## src/rtl/alu_sequencer.sv

```systemverilog
// alu_sequencer: opcode-driven control sequencer for a two-register ALU datapath.
// Defining SEQ_STEP_EN adds a step input that gates the EX1/EX2 advances.
module alu_sequencer (
    input  logic       clk,
    input  logic       rst_n,
    input  logic       start,
    input  logic [2:0] opcode,
    input  logic       cf_in,
    input  logic       zf_in,
`ifdef SEQ_STEP_EN
    input  logic       step,
`endif
    output logic       bus_in_en,
    output logic       n_la,
    output logic       n_lb,
    output logic       ea,
    output logic       eu,
    output logic       sub,
    output logic       busy,
    output logic       done,
    output logic       cf,
    output logic       zf,
    output logic       err
);
    typedef enum logic [1:0] {IDLE, EX1, EX2, DONE} state_t;
    state_t     state;
    logic [2:0] op_q;
    logic       adv, ex1, ex2, two_step;
`ifdef SEQ_STEP_EN
    assign adv = step;
`else
    assign adv = 1'b1;
`endif
    assign ex1       = state == EX1;
    assign ex2       = state == EX2;
    assign two_step  = op_q == 3'b011 || op_q == 3'b100;
    assign bus_in_en = ex1 && (op_q == 3'b001 || op_q == 3'b010 || two_step);
    assign n_la      = !((ex1 && op_q == 3'b001) || (ex2 && two_step));
    assign n_lb      = !(ex1 && (op_q == 3'b010 || two_step));
    assign ea        = ex1 && op_q == 3'b101;
    assign eu        = ex2 && two_step;
    assign sub       = ex2 && op_q == 3'b100;
    assign busy      = state != IDLE;
    assign done      = state == DONE;
    always_ff @(posedge clk) begin
        if (!rst_n) begin
            state <= IDLE;
            op_q  <= 3'b000;
            cf    <= 1'b0;
            zf    <= 1'b0;
            err   <= 1'b0;
        end else begin
            case (state)
                IDLE: if (start) begin
                    op_q  <= opcode;
                    state <= EX1;
                end
                EX1: if (adv) begin
                    state <= two_step ? EX2 : DONE;
                    if (op_q[2:1] == 2'b11) err <= 1'b1;
                end
                EX2: if (adv) begin
                    state <= DONE;
                    cf    <= cf_in;
                    zf    <= zf_in;
                end
                default: state <= IDLE;
            endcase
        end
    end
endmodule

```

## config.mk

```make
export PLATFORM = ihp-sg13g2
export DESIGN_NAME = alu_sequencer
export DESIGN_NICKNAME = d
export VERILOG_FILES = /design/src/rtl/alu_sequencer.sv
export SDC_FILE = /design/constraint.sdc
export NUM_CORES = 1
export LEC_CHECK = 0
export BUFFER_PORTS_ARGS = -buffer_cell sg13g2_buf_2
export CORE_AREA = 20 20 83 86
export DETAILED_ROUTE_END_ITERATION = 6
export DIE_AREA = 0 0 103 106
export SLEW_MARGIN = 20
export SYNTH_ARGS = -nofsm -noshare
export SYNTH_HDL_FRONTEND = slang
export SYNTH_SLANG_ARGS = --single-unit
```

## constraint.sdc

```tcl
create_clock -name clk -period 1.1 [get_ports clk]
set_input_delay 0.22 -clock clk [delete_from_list [all_inputs] [get_ports clk]]
set_output_delay 0.22 -clock clk [all_outputs]
set_load 0.05 [all_outputs]
```

Word-level counts from Yosys, hierarchy flattened
Cells that the tools add are included.

storage, ports and cells
  register bits after elaboration = 8
  bits in latches = 0
  RAM bits = 0
  memory bits (read-only) = 0
  input bits = 8
  memories = 0

cells by class
  add/subtract/negate cells = 0
  multiply operators = 0
  div/mod/pow operators = 0
  magnitude comparators = 0
  equality and inequality tests = 10
  shift operators = 0
  multiplexer cells = 3
  bitwise logic cells = 0
  reduce and logical (&&, ||, !) cells = 17

operators by type and width
  kind                  count
  $eq A2 B2 Y1 const B  3
  $eq A3 B2 Y1 const B  2
  $eq A3 B3 Y1 const B  2
  $logic_and A1 B1 Y1   6
  $pmux W2 S3           1
  $logic_or A1 B1 Y1    5
  $reduce_and A2 Y1     2
  $eq A3 B1 Y1 const B  1
  $eq A2 B1 Y1 const B  1
  $logic_not A1 Y1      2
  $logic_not A2 Y1      1
  $mux W2               1
  $ne A2 B2 Y1 const B  1
  $reduce_bool A2 Y1    1
  $mux W1               1

Depth between registers and ports, before layout
Gate-level depths: netlist of the first run.

  word-level depth = 5
  gate-level depth with buffers = 4
  depth with buffers taken out = 4

Worst setup path after synthesis of the first run
No wires, ideal clock.

  path kind = register to output
  start point = reg state[1]
  end point = out eu
  data arrival time = 0.802 ns
  required time = 0.880 ns
  path slack = 0.078 ns
  stages on the path, launching flop included = 3
  cells stage by stage = dfrbpq_1 > nor2b_2 > nor2b_1

on the way
  cells in the longest elaborated chain, start to end = 2

RTL lines
  item                    RTL line  text
  start, declared         26        state_t state;
  start signal, assigned  59        state <= two_step ? EX2 : DONE;
  $eq A2 B2 Y1            35        assign ex2 = state == EX2;
  $logic_and A1 B1 Y1     41        assign eu = ex2 && two_step;
  end, declared           17        output logic eu,

No other way between the ends.

Worst setup path after layout of the first run
  start point = reg state[0]
  end point = out n_la

on the way
  cells in the longest elaborated chain, start to end = 4
  elaborated cells between the ends (all ways) = 6

RTL lines
  item                                                 RTL line  text
  $eq A2 B1 Y1 / $eq A2 B2 Y1 (equally long branches)  34, 35
  $logic_and A1 B1 Y1                                  38        assign n_la = !((ex1 && op_q == 3'b001) || (ex2 && two_step));
  $logic_or A1 B1 Y1 (*)                               38
  $logic_not A1 Y1 (*)                                 38
  end, declared                                        14        output logic n_la,

Every way passes the cells marked *; elsewhere a longest branch is shown, timed or not.

==> run_summary.xml, run 1 <==
<?xml version="1.0" encoding="UTF-8"?>
<metrics>
  <group name="yosys">
    <metric name="synth.yosys.seq_area_share" unit="%">47.48</metric>
    <metric name="syn_inst" unit="">56</metric>
    <metric name="synthesis.area" unit="um^2">825.6</metric>
    <metric name="synth_comb_area_leader" unit="">simple AND/OR/NAND/NOR gates</metric>
    <metric name="synth_compound_area_share" unit="%">17.36</metric>
    <metric name="synth_mux_area_share" unit="%">0</metric>
    <metric name="post_synth_xor_area_fraction" unit="%">1.758</metric>
    <metric name="postSynthAreaPerCell" unit="um^2">14.74</metric>
    <metric name="syn_warnings" unit="">1</metric>
    <metric name="ys_ff_latch" unit="">8</metric>
    <metric name="yosys.area_share.simple" unit="%">28.57</metric>
    <metric name="post_synth_num_cell_types" unit="">19</metric>
  </group>
  <group name="worst_setup_path">
    <metric name="crit_path_start_kind" unit="">flop</metric>
    <metric name="crit_type" unit="">flop to output port</metric>
    <metric name="cp-end-kind" unit="">output port</metric>
    <metric name="path_buf_inv" unit="">2</metric>
    <metric name="worst_ep_required_time" unit="ps">880</metric>
    <metric name="worst_path_largest_cell_delay" unit="ps">210</metric>
    <metric name="crit_arrival" unit="ps">830</metric>
    <metric name="path_delay_family" unit="">buffers and inverters</metric>
    <metric name="critPathMaxFanout" unit="">4</metric>
    <metric name="cpMaxStageDelayCell" unit="">sg13g2_dfrbpq_2</metric>
    <metric name="cp_cell_sequence" unit="">buf_2, nand3b_1, o21ai_1, a22oi_1, buf_4</metric>
  </group>
  <group name="status">
    <metric name="outcome" unit="">finished clean</metric>
  </group>
  <group name="route">
    <metric name="via_per_inst" unit="">4.854</metric>
    <metric name="detail_route.iter0.violations" unit="">30</metric>
    <metric name="dr_wl_metal3" unit="um">639</metric>
    <metric name="metal2_length" unit="um">1185</metric>
    <metric name="detail-route-antenna-nets" unit="">0</metric>
    <metric name="metal4RoutedLength" unit="um">14</metric>
    <metric name="wire_per_inst" unit="um">20.65</metric>
    <metric name="detail_route.drc_violations" unit="">0</metric>
    <metric name="detail_route.first_pass.iterations" unit="">2</metric>
    <metric name="totalWireLength" unit="um">1838</metric>
    <metric name="routed-via-count" unit="">432</metric>
  </group>
  <group name="sta">
    <metric name="final_count_of_negative_setup_slack_endpoints" unit="">0</metric>
    <metric name="finalSetupTns" unit="ps">0</metric>
    <metric name="post-route-min-period" unit="ps">1047</metric>
    <metric name="hold-worst-slack" unit="ps">230.5</metric>
    <metric name="fin_skew" unit="ps">2.831</metric>
    <metric name="rsz_0062_raised_after_global_routing" unit="">yes</metric>
    <metric name="number_of_max_fanout_violations_in_the_final_report" unit="">0</metric>
    <metric name="timing.final.hold_violations" unit="">0</metric>
    <metric name="max_slew.worst_pin.slew" unit="ps">156.3</metric>
    <metric name="timing.max_slew.rel_slack" unit="%">93.77</metric>
    <metric name="max_clock_freq" unit="MHz">954.8</metric>
    <metric name="finalWorstSetupSlack" unit="ps">52.67</metric>
    <metric name="final.period_utilization" unit="%">95.21</metric>
    <metric name="timing.final.max_slew_violations" unit="">0</metric>
  </group>
  <group name="final_layout">
    <metric name="sequential_cell_area" unit="um^2">399.2</metric>
    <metric name="area_delta_synth_final" unit="%">37.58</metric>
    <metric name="antenna_cells_inserted" unit="">0</metric>
    <metric name="fraction_of_the_core_area_covered_by_cells_at_the_end_of_the_flow" unit="%">30.10</metric>
    <metric name="multi_input_gate_area" unit="um^2">401.0</metric>
    <metric name="post_route_cells_drive_above_1_share" unit="%">34.83</metric>
    <metric name="fillers" unit="">270</metric>
    <metric name="layout_commonest_cell" unit="">sg13g2_buf_2</metric>
    <metric name="layout.nets" unit="">99</metric>
    <metric name="highest_count_cells_in_the_layout_ignoring_fill_and_taps" unit="">sg13g2_buf_2, sg13g2_tiehi, sg13g2_inv_1, sg13g2_o21ai_1, sg13g2_a21oi_1</metric>
  </group>
  <group name="die">
    <metric name="initial_utilization" unit="%">21.88</metric>
    <metric name="dieWidth" unit="um">103</metric>
    <metric name="fp.coreArea" unit="um^2">3774</metric>
    <metric name="placementRows" unit="">16</metric>
    <metric name="die_area" unit="um^2">10920</metric>
    <metric name="dieHeight" unit="um">106</metric>
    <metric name="design.portCount" unit="">19</metric>
    <metric name="floorplan.tapcells" unit="">0</metric>
  </group>
  <group name="flow_run">
    <metric name="cap_violations" unit="">0</metric>
  </group>
  <group name="power_and_ir_drop">
    <metric name="power.ir.vdd_worst" unit="uV">3179</metric>
    <metric name="p_leak" unit="nW">168.0</metric>
    <metric name="power-per-cell-area" unit="nW/um^2">719.6</metric>
  </group>
  <group name="global_routing">
    <metric name="antenna_violations_before_repair" unit="">0</metric>
    <metric name="grt_pass1_vias" unit="">463</metric>
    <metric name="groute.usage.overall" unit="%">2.408</metric>
    <metric name="grt_pass1_wl" unit="um">2793</metric>
    <metric name="grt-ovfl-total" unit="">0</metric>
    <metric name="pin_count_of_the_biggest_net_entering_global_routing" unit="">9</metric>
  </group>
  <group name="placed_design">
    <metric name="dp.final_hpwl" unit="um">1515</metric>
    <metric name="place_worst_setup_slack" unit="ps">127.9</metric>
    <metric name="routabilityCongestion" unit="">0.4810</metric>
    <metric name="placement.io_buffers" unit="">18</metric>
  </group>
  <group name="clocking">
    <metric name="cts_buffers" unit="">3</metric>
    <metric name="path_clk_slew" unit="ps">50</metric>
    <metric name="cts.sinks" unit="">8</metric>
    <metric name="htreeDepth" unit="">1</metric>
    <metric name="clk-insertion-delay-late" unit="ps">150</metric>
    <metric name="tritoncts_clock_tree" unit="">done</metric>
    <metric name="cts-root-to-sink-buffers" unit="">2</metric>
    <metric name="ctsRootBufferMaster" unit="">sg13g2_buf_2</metric>
  </group>
  <group name="worst_hold_path">
    <metric name="min_path_type" unit="">primary input to flop</metric>
  </group>
</metrics>
[where the power goes]
part	internal [mW]	total, mW	switching, mW
Sequential	0.440	0.466	0.0260
Clock	0.0539	0.116	0.0618
Combinational	0.0948	0.235	0.141
Total	0.589	0.817	0.228
[registers in the layout, indices dropped and copies added, names as in the netlist]
register,cells
op_q,3
zf,1
err,1
cf,1
state,2
[metrics by stage]
stage	cell area, um^2	std cells	power [mW]
floorplan	876.4	63	0.6177
global placement	1047	82	0.6776
detailed placement	1047	82	0.6809
CTS	1123	89	0.8144
global route	1136	89	0.8565
finish	1136	89	0.8174
[final cells by class]
cell class / instances / area share (%)
flip-flops and latches: 8 / 35.14
multi-input cells: 41 / 35.30
inverters: 6 / 2.875
clock buffers: 3 / 2.396
repair buffers: 23 / 19.17
tie cells: 8 / 5.112
[cell usage after synthesis (all sizes together)]
cell type / n / area (um^2)
a21o: 1 / 12.70
a21oi: 6 / 54.43
a22oi: 2 / 21.70
and2: 5 / 45.36
and4: 1 / 14.52
dfrbpq: 8 / 391.9
inv: 6 / 32.66
nand2: 2 / 14.52
nand2b: 3 / 27.22
nand3: 4 / 36.29
nand3b: 1 / 12.70
nor2: 4 / 32.66
nor2b: 4 / 43.55
nor3: 1 / 9.072
o21ai: 6 / 54.43
tiehi: 1 / 7.258
xnor2: 1 / 14.52
[worst reg2reg max path, stage delays in order, from the launching register on]
cell             delay, ps
sg13g2_dfrbpq_2        210
sg13g2_nor2b_2         120
sg13g2_buf_1           100
sg13g2_buf_1           110
sg13g2_nand3_1         100
sg13g2_a21oi_1          80
[cell families after synthesis]
family                 count (synthesis)
XOR/XNOR                               1
flip-flops                             8
other                                  1
buffers and inverters                  6
AO/OA/AOI/OAI                         15
AND/OR/NAND/NOR                       25
[timing repair]
item	CTS	global route
hold buffers	0	0
setup endpoints to repair	6	5
setup buffers	4	0
pin swaps	0	0
resized for setup	5	5
[per-layer routing]
metal	part of all wire (%)	global-route usage, %	vias up
Metal5	0	0	-
Metal4	0.76	0	0
Metal3	35	3.028	2
Metal2	64	7.264	176
Metal1	-	-	254
[final timing paths]
check / startpoint / endpoint / slack (ps) / depth (start not counted)
min: rst_n / state[1] / 230 / 3
max reg2reg: state[0] / err / 260 / 5
max: state[0] / n_la / 50 / 5
min reg2reg: err / err / 290 / 2
No activity file was read; power rests on OpenSTA's default activity.
==> inputs of run 2 (changes only) <==
- MAX_ROUTING_LAYER: default -> Metal4
==> run_summary.xml, run 2 (synthesis gave the netlist of run 1 again) <==
<?xml version="1.0" encoding="UTF-8"?>
<metrics>
  <group name="final_layout">
    <metric name="layout_commonest_cell" unit="">sg13g2_buf_2</metric>
    <metric name="fraction_of_the_core_area_covered_by_cells_at_the_end_of_the_flow" unit="%">30.10</metric>
    <metric name="max_ffs_per_register" unit="">3</metric>
    <metric name="antenna_cells_inserted" unit="">0</metric>
    <metric name="top_registers" unit="">op_q x3, state x2</metric>
    <metric name="area_delta_synth_final" unit="%">37.58</metric>
    <metric name="post_route_cells_drive_above_1_share" unit="%">34.83</metric>
    <metric name="layout.nets" unit="">99</metric>
    <metric name="largest-register" unit="">op_q</metric>
    <metric name="multi_input_gate_area" unit="um^2">401.0</metric>
    <metric name="finalNonFillerCells" unit="">89</metric>
    <metric name="fillers" unit="">270</metric>
    <metric name="highest_count_cells_in_the_layout_ignoring_fill_and_taps" unit="">sg13g2_buf_2, sg13g2_tiehi, sg13g2_inv_1, sg13g2_o21ai_1, sg13g2_a21oi_1</metric>
    <metric name="sequential_cell_area" unit="um^2">399.2</metric>
  </group>
  <group name="clocking">
    <metric name="clk-insertion-delay-late" unit="ps">150</metric>
    <metric name="cts-root-to-sink-buffers" unit="">2</metric>
    <metric name="tritoncts_clock_tree" unit="">done</metric>
    <metric name="ctsRootBufferMaster" unit="">sg13g2_buf_2</metric>
    <metric name="cts_hold_buf" unit="">0</metric>
    <metric name="path_clk_slew" unit="ps">50</metric>
    <metric name="htreeDepth" unit="">1</metric>
    <metric name="cts.sinks" unit="">8</metric>
    <metric name="cts_buffers" unit="">3</metric>
  </group>
  <group name="sta">
    <metric name="final_count_of_negative_setup_slack_endpoints" unit="">0</metric>
    <metric name="hold-worst-slack" unit="ps">230.7</metric>
    <metric name="rsz_0062_raised_after_global_routing" unit="">yes</metric>
    <metric name="finalSetupTns" unit="ps">0</metric>
    <metric name="fin_skew" unit="ps">2.260</metric>
    <metric name="timing.final.max_slew_violations" unit="">0</metric>
    <metric name="timing.final.hold_violations" unit="">0</metric>
    <metric name="post-route-min-period" unit="ps">1046</metric>
    <metric name="max_clock_freq" unit="MHz">956.4</metric>
    <metric name="max_slew.worst_pin.slew" unit="ps">157.3</metric>
    <metric name="timing.max_slew.rel_slack" unit="%">93.73</metric>
    <metric name="number_of_max_fanout_violations_in_the_final_report" unit="">0</metric>
    <metric name="final.period_utilization" unit="%">95.05</metric>
  </group>
  <group name="global_routing">
    <metric name="groute.usage.overall" unit="%">3.384</metric>
    <metric name="antenna_violations_before_repair" unit="">0</metric>
    <metric name="pin_count_of_the_biggest_net_entering_global_routing" unit="">9</metric>
    <metric name="grt-ovfl-total" unit="">0</metric>
    <metric name="grt_pass1_vias" unit="">465</metric>
    <metric name="grt_pass1_wl" unit="um">2793</metric>
  </group>
  <group name="route">
    <metric name="detail_route.drc_violations" unit="">0</metric>
    <metric name="dr_wl_metal3" unit="um">656</metric>
    <metric name="totalWireLength" unit="um">1837</metric>
    <metric name="detail_route.iter0.violations" unit="">16</metric>
    <metric name="metal2_length" unit="um">1164</metric>
    <metric name="detail_route.first_pass.iterations" unit="">2</metric>
    <metric name="wire_per_inst" unit="um">20.64</metric>
    <metric name="via_per_inst" unit="">4.854</metric>
    <metric name="routed-via-count" unit="">432</metric>
    <metric name="metal4RoutedLength" unit="um">15</metric>
    <metric name="detail-route-antenna-nets" unit="">0</metric>
  </group>
  <group name="die">
    <metric name="dieWidth" unit="um">103</metric>
    <metric name="fp.coreArea" unit="um^2">3774</metric>
    <metric name="die_area" unit="um^2">10920</metric>
    <metric name="dieHeight" unit="um">106</metric>
    <metric name="initial_utilization" unit="%">21.88</metric>
    <metric name="design.portCount" unit="">19</metric>
    <metric name="floorplan.tapcells" unit="">0</metric>
    <metric name="placementRows" unit="">16</metric>
  </group>
  <group name="worst_setup_path">
    <metric name="critPathMaxFanout" unit="">4</metric>
    <metric name="worst_ep_required_time" unit="ps">880</metric>
    <metric name="worst_path_largest_cell_delay" unit="ps">210</metric>
    <metric name="crit_type" unit="">flop to output port</metric>
    <metric name="cp-end-kind" unit="">output port</metric>
    <metric name="crit_arrival" unit="ps">830</metric>
    <metric name="path_delay_family" unit="">buffers and inverters</metric>
    <metric name="cpMaxStageDelayCell" unit="">sg13g2_dfrbpq_2</metric>
    <metric name="crit_path_start_kind" unit="">flop</metric>
    <metric name="path_buf_inv" unit="">2</metric>
    <metric name="cp_cell_sequence" unit="">buf_2, nand3b_1, o21ai_1, a22oi_1, buf_4</metric>
  </group>
  <group name="power_and_ir_drop">
    <metric name="p_leak" unit="nW">168.0</metric>
    <metric name="power-per-cell-area" unit="nW/um^2">719.1</metric>
    <metric name="power.ir.vdd_worst" unit="uV">3184</metric>
  </group>
  <group name="placed_design">
    <metric name="placed_cells_incl_taps" unit="">82</metric>
    <metric name="dp.final_hpwl" unit="um">1515</metric>
    <metric name="routabilityCongestion" unit="">0.5909</metric>
    <metric name="placement.io_buffers" unit="">18</metric>
  </group>
  <group name="flow_run">
    <metric name="cap_violations" unit="">0</metric>
  </group>
  <group name="worst_hold_path">
    <metric name="min_path_type" unit="">primary input to flop</metric>
  </group>
  <group name="status">
    <metric name="outcome" unit="">finished clean</metric>
  </group>
</metrics>
run 2: timing repair:
action | in CTS | in global routing
setup buffers | 4 | 0
gates resized for setup | 5 | 5
setup endpoints to repair | 6 | 5
run 2: worst paths after layout:
path	to	cells after the start	slack, ps	from
worst min register to register	err	2	290	err
worst max-delay path	n_la	5	50	state[0]
worst min-delay path	state[1]	3	230	rst_n
worst max register to register	err	5	270	state[0]
run 2: per-layer routing:
layer	GRT usage, %	share of wire [%]	up-vias
Metal1	-	-	255
Metal2	7.218	63	175
Metal5	-	0	-
Metal4	0	0.82	0
Metal3	3.061	36	2
run 2: per-stage QoR:
stage / power, mW / instance area [um^2] / setup slack, ps
after floorplan: 0.6177 / 876.4 / 77.51
after global placement: 0.6776 / 1047 / 124.7
after detailed placement: 0.6809 / 1047 / 127.9
after CTS: 0.8144 / 1123 / 14.20
after global routing: 0.8580 / 1136 / -12.28
final: 0.8167 / 1136 / 54.40
run 2: cell type report:
type                            count  share of cell area (%)
Inverter                            6                   2.875
Timing Repair Buffer               23                   19.17
Clock buffer                        3                   2.396
Tie cell                            8                   5.112
Sequential cell                     8                   35.14
Multi-Input combinational cell     41                   35.30
run 2: where the power goes:
group          internal [mW]  switching (mW)
registers              0.440          0.0258
logic                 0.0948           0.140
clock network         0.0539          0.0617
run 2: tightest hold or removal path, cell delays in order:
cell,delay [ps]
sg13g2_buf_2,70
sg13g2_o21ai_1,40
sg13g2_inv_1,30
==> inputs of run 3 (changes only) <==
- PLACE_DENSITY: default -> 0.44
- REMOVE_ABC_BUFFERS: default -> 1
==> run_summary.xml, run 3 (synthesis gave the netlist of run 1 again) <==
<?xml version="1.0" encoding="UTF-8"?>
<metrics>
  <group name="status">
    <metric name="outcome" unit="">finished clean</metric>
  </group>
  <group name="final_layout">
    <metric name="max_ffs_per_register" unit="">3</metric>
    <metric name="area_delta_synth_final" unit="%">41.54</metric>
    <metric name="layout.nets" unit="">101</metric>
    <metric name="layout_commonest_cell" unit="">sg13g2_buf_2</metric>
    <metric name="post_route_cells_drive_above_1_share" unit="%">35.16</metric>
    <metric name="antenna_cells_inserted" unit="">0</metric>
    <metric name="highest_count_cells_in_the_layout_ignoring_fill_and_taps" unit="">sg13g2_buf_2, sg13g2_tiehi, sg13g2_buf_1</metric>
    <metric name="top_registers" unit="">op_q x3, state x2</metric>
    <metric name="finish.instance_area" unit="um^2">1168</metric>
    <metric name="largest-register" unit="">op_q</metric>
  </group>
  <group name="route">
    <metric name="detail_route.drc_violations" unit="">0</metric>
    <metric name="routed-via-count" unit="">460</metric>
    <metric name="totalWireLength" unit="um">1798</metric>
    <metric name="detail_route.first_pass.iterations" unit="">2</metric>
    <metric name="wire_per_inst" unit="um">19.76</metric>
    <metric name="detail-route-antenna-nets" unit="">0</metric>
    <metric name="detail_route.iter0.violations" unit="">44</metric>
    <metric name="via_per_inst" unit="">5.055</metric>
  </group>
  <group name="sta">
    <metric name="timing.final.hold_violations" unit="">0</metric>
    <metric name="timing.final.max_slew_violations" unit="">0</metric>
    <metric name="final_count_of_negative_setup_slack_endpoints" unit="">0</metric>
    <metric name="post-route-min-period" unit="ps">1029</metric>
    <metric name="finalSetupTns" unit="ps">0</metric>
    <metric name="timing.max_slew.rel_slack" unit="%">94.26</metric>
    <metric name="rsz_0062_raised_after_global_routing" unit="">no</metric>
    <metric name="number_of_max_fanout_violations_in_the_final_report" unit="">0</metric>
    <metric name="max_clock_freq" unit="MHz">971.6</metric>
    <metric name="fin_skew" unit="ps">3.304</metric>
    <metric name="final.period_utilization" unit="%">93.57</metric>
    <metric name="max_slew.worst_pin.slew" unit="ps">143.9</metric>
  </group>
  <group name="die">
    <metric name="design.portCount" unit="">19</metric>
    <metric name="die_area" unit="um^2">10920</metric>
    <metric name="dieHeight" unit="um">106</metric>
    <metric name="dieWidth" unit="um">103</metric>
    <metric name="fp.coreArea" unit="um^2">3774</metric>
    <metric name="floorplan.tapcells" unit="">0</metric>
    <metric name="initial_utilization" unit="%">21.88</metric>
    <metric name="placementRows" unit="">16</metric>
  </group>
  <group name="global_routing">
    <metric name="antenna_violations_before_repair" unit="">0</metric>
    <metric name="gr-max-usage-layer" unit="">Metal2</metric>
    <metric name="groute.usage.overall" unit="%">3.411</metric>
    <metric name="gr-usage-metal2" unit="%">5.057</metric>
    <metric name="pin_count_of_the_biggest_net_entering_global_routing" unit="">9</metric>
    <metric name="groute.layer.metal3.usage" unit="%">4.674</metric>
    <metric name="grt-ovfl-total" unit="">0</metric>
    <metric name="grt_pass1_wl" unit="um">2808</metric>
    <metric name="grt_pass1_vias" unit="">503</metric>
    <metric name="use_metal4" unit="%">0</metric>
  </group>
  <group name="worst_setup_path">
    <metric name="crit_arrival" unit="ps">810</metric>
    <metric name="worst_ep_required_time" unit="ps">880</metric>
    <metric name="critPathMaxFanout" unit="">5</metric>
    <metric name="cp_cell_sequence" unit="">nor2b_2, and4_1, buf_4</metric>
    <metric name="worst_path_largest_cell_delay" unit="ps">210</metric>
    <metric name="crit_path_start_kind" unit="">flop</metric>
    <metric name="crit_type" unit="">flop to output port</metric>
    <metric name="cp-end-kind" unit="">output port</metric>
    <metric name="cpMaxStageDelayCell" unit="">sg13g2_dfrbpq_2</metric>
  </group>
  <group name="clocking">
    <metric name="htreeDepth" unit="">1</metric>
    <metric name="clk-insertion-delay-late" unit="ps">150</metric>
    <metric name="cts_buffers" unit="">3</metric>
    <metric name="cts.sinks" unit="">8</metric>
    <metric name="cts_hold_buf" unit="">0</metric>
    <metric name="cts-root-to-sink-buffers" unit="">2</metric>
    <metric name="ctsRootBufferMaster" unit="">sg13g2_buf_2</metric>
    <metric name="path_clk_slew" unit="ps">50</metric>
    <metric name="tritoncts_clock_tree" unit="">done</metric>
  </group>
  <group name="placed_design">
    <metric name="routabilityCongestion" unit="">0.6057</metric>
    <metric name="instance_area_after_placement" unit="um^2">1047</metric>
    <metric name="dp.final_hpwl" unit="um">1465</metric>
    <metric name="placement.io_buffers" unit="">18</metric>
  </group>
  <group name="worst_hold_path">
    <metric name="min_path_type" unit="">primary input to flop</metric>
  </group>
  <group name="power_and_ir_drop">
    <metric name="power.ir.vdd_worst" unit="uV">6923</metric>
    <metric name="p_leak" unit="nW">164.5</metric>
    <metric name="power-per-cell-area" unit="nW/um^2">703.7</metric>
  </group>
  <group name="flow_run">
    <metric name="cap_violations" unit="">0</metric>
  </group>
</metrics>
[run 3: critical path, delay by kind of cell (launching register included)]
kind	cells	cell delay, ps
flip-flops	1	210
AND/OR/NAND/NOR	2	320
buffers and inverters	1	130
[run 3: path summary, 6_finish.rpt]
path              startpoint  endpoint  slack (ps)  cells past startpoint
setup / recovery    state[0]        ea          70                      3
hold / removal         rst_n  state[1]         230                      3
setup reg to reg    state[0]  state[0]         290                      5
hold reg to reg          err       err         300                      2
[run 3: area by class of cell]
type,count,area [um^2]
clock buffers,3,27.22
fillers,276,2605
inverters,6,32.66
multi-input cells,41,404.6
flip-flops and latches,8,401.0
tie cells,8,58.06
repair buffers,25,244.9
[run 3: through the flow]
step	hold WS, ps	util, %	instances	setup slack [ps]	power (mW)
global route	243.2	30.96	91	15.71	0.8629
CTS	228.5	29.95	90	5.370	0.8202
global placement	284.8	27.74	82	115.8	0.6827
floorplan	301.8	-	63	77.51	0.6177
detailed placement	286.4	27.74	82	105.4	0.6814
finish	231.9	30.96	91	70.78	0.8222
[run 3: report_power, final]
group | internal, mW | switching (mW)
registers | 0.441 | 0.0274
logic | 0.0998 | 0.137
clock network | 0.0539 | 0.0628
[run 3: metal layers]
metal	vias to the layer above	wire, um
Metal1	257	-
Metal2	201	823
Metal3	2	960
Metal4	0	15
Metal5	-	0
[run 3: what timing repair did]
| action | CTS | global route |
|---|---|---|
| setup buffers | 5 | 1 |
| pin swaps | 0 | 0 |
| resized for setup | 5 | 8 |
| setup endpoints to repair | 6 | 6 |
| endpoints found under the hold margin | 0 | 0 |
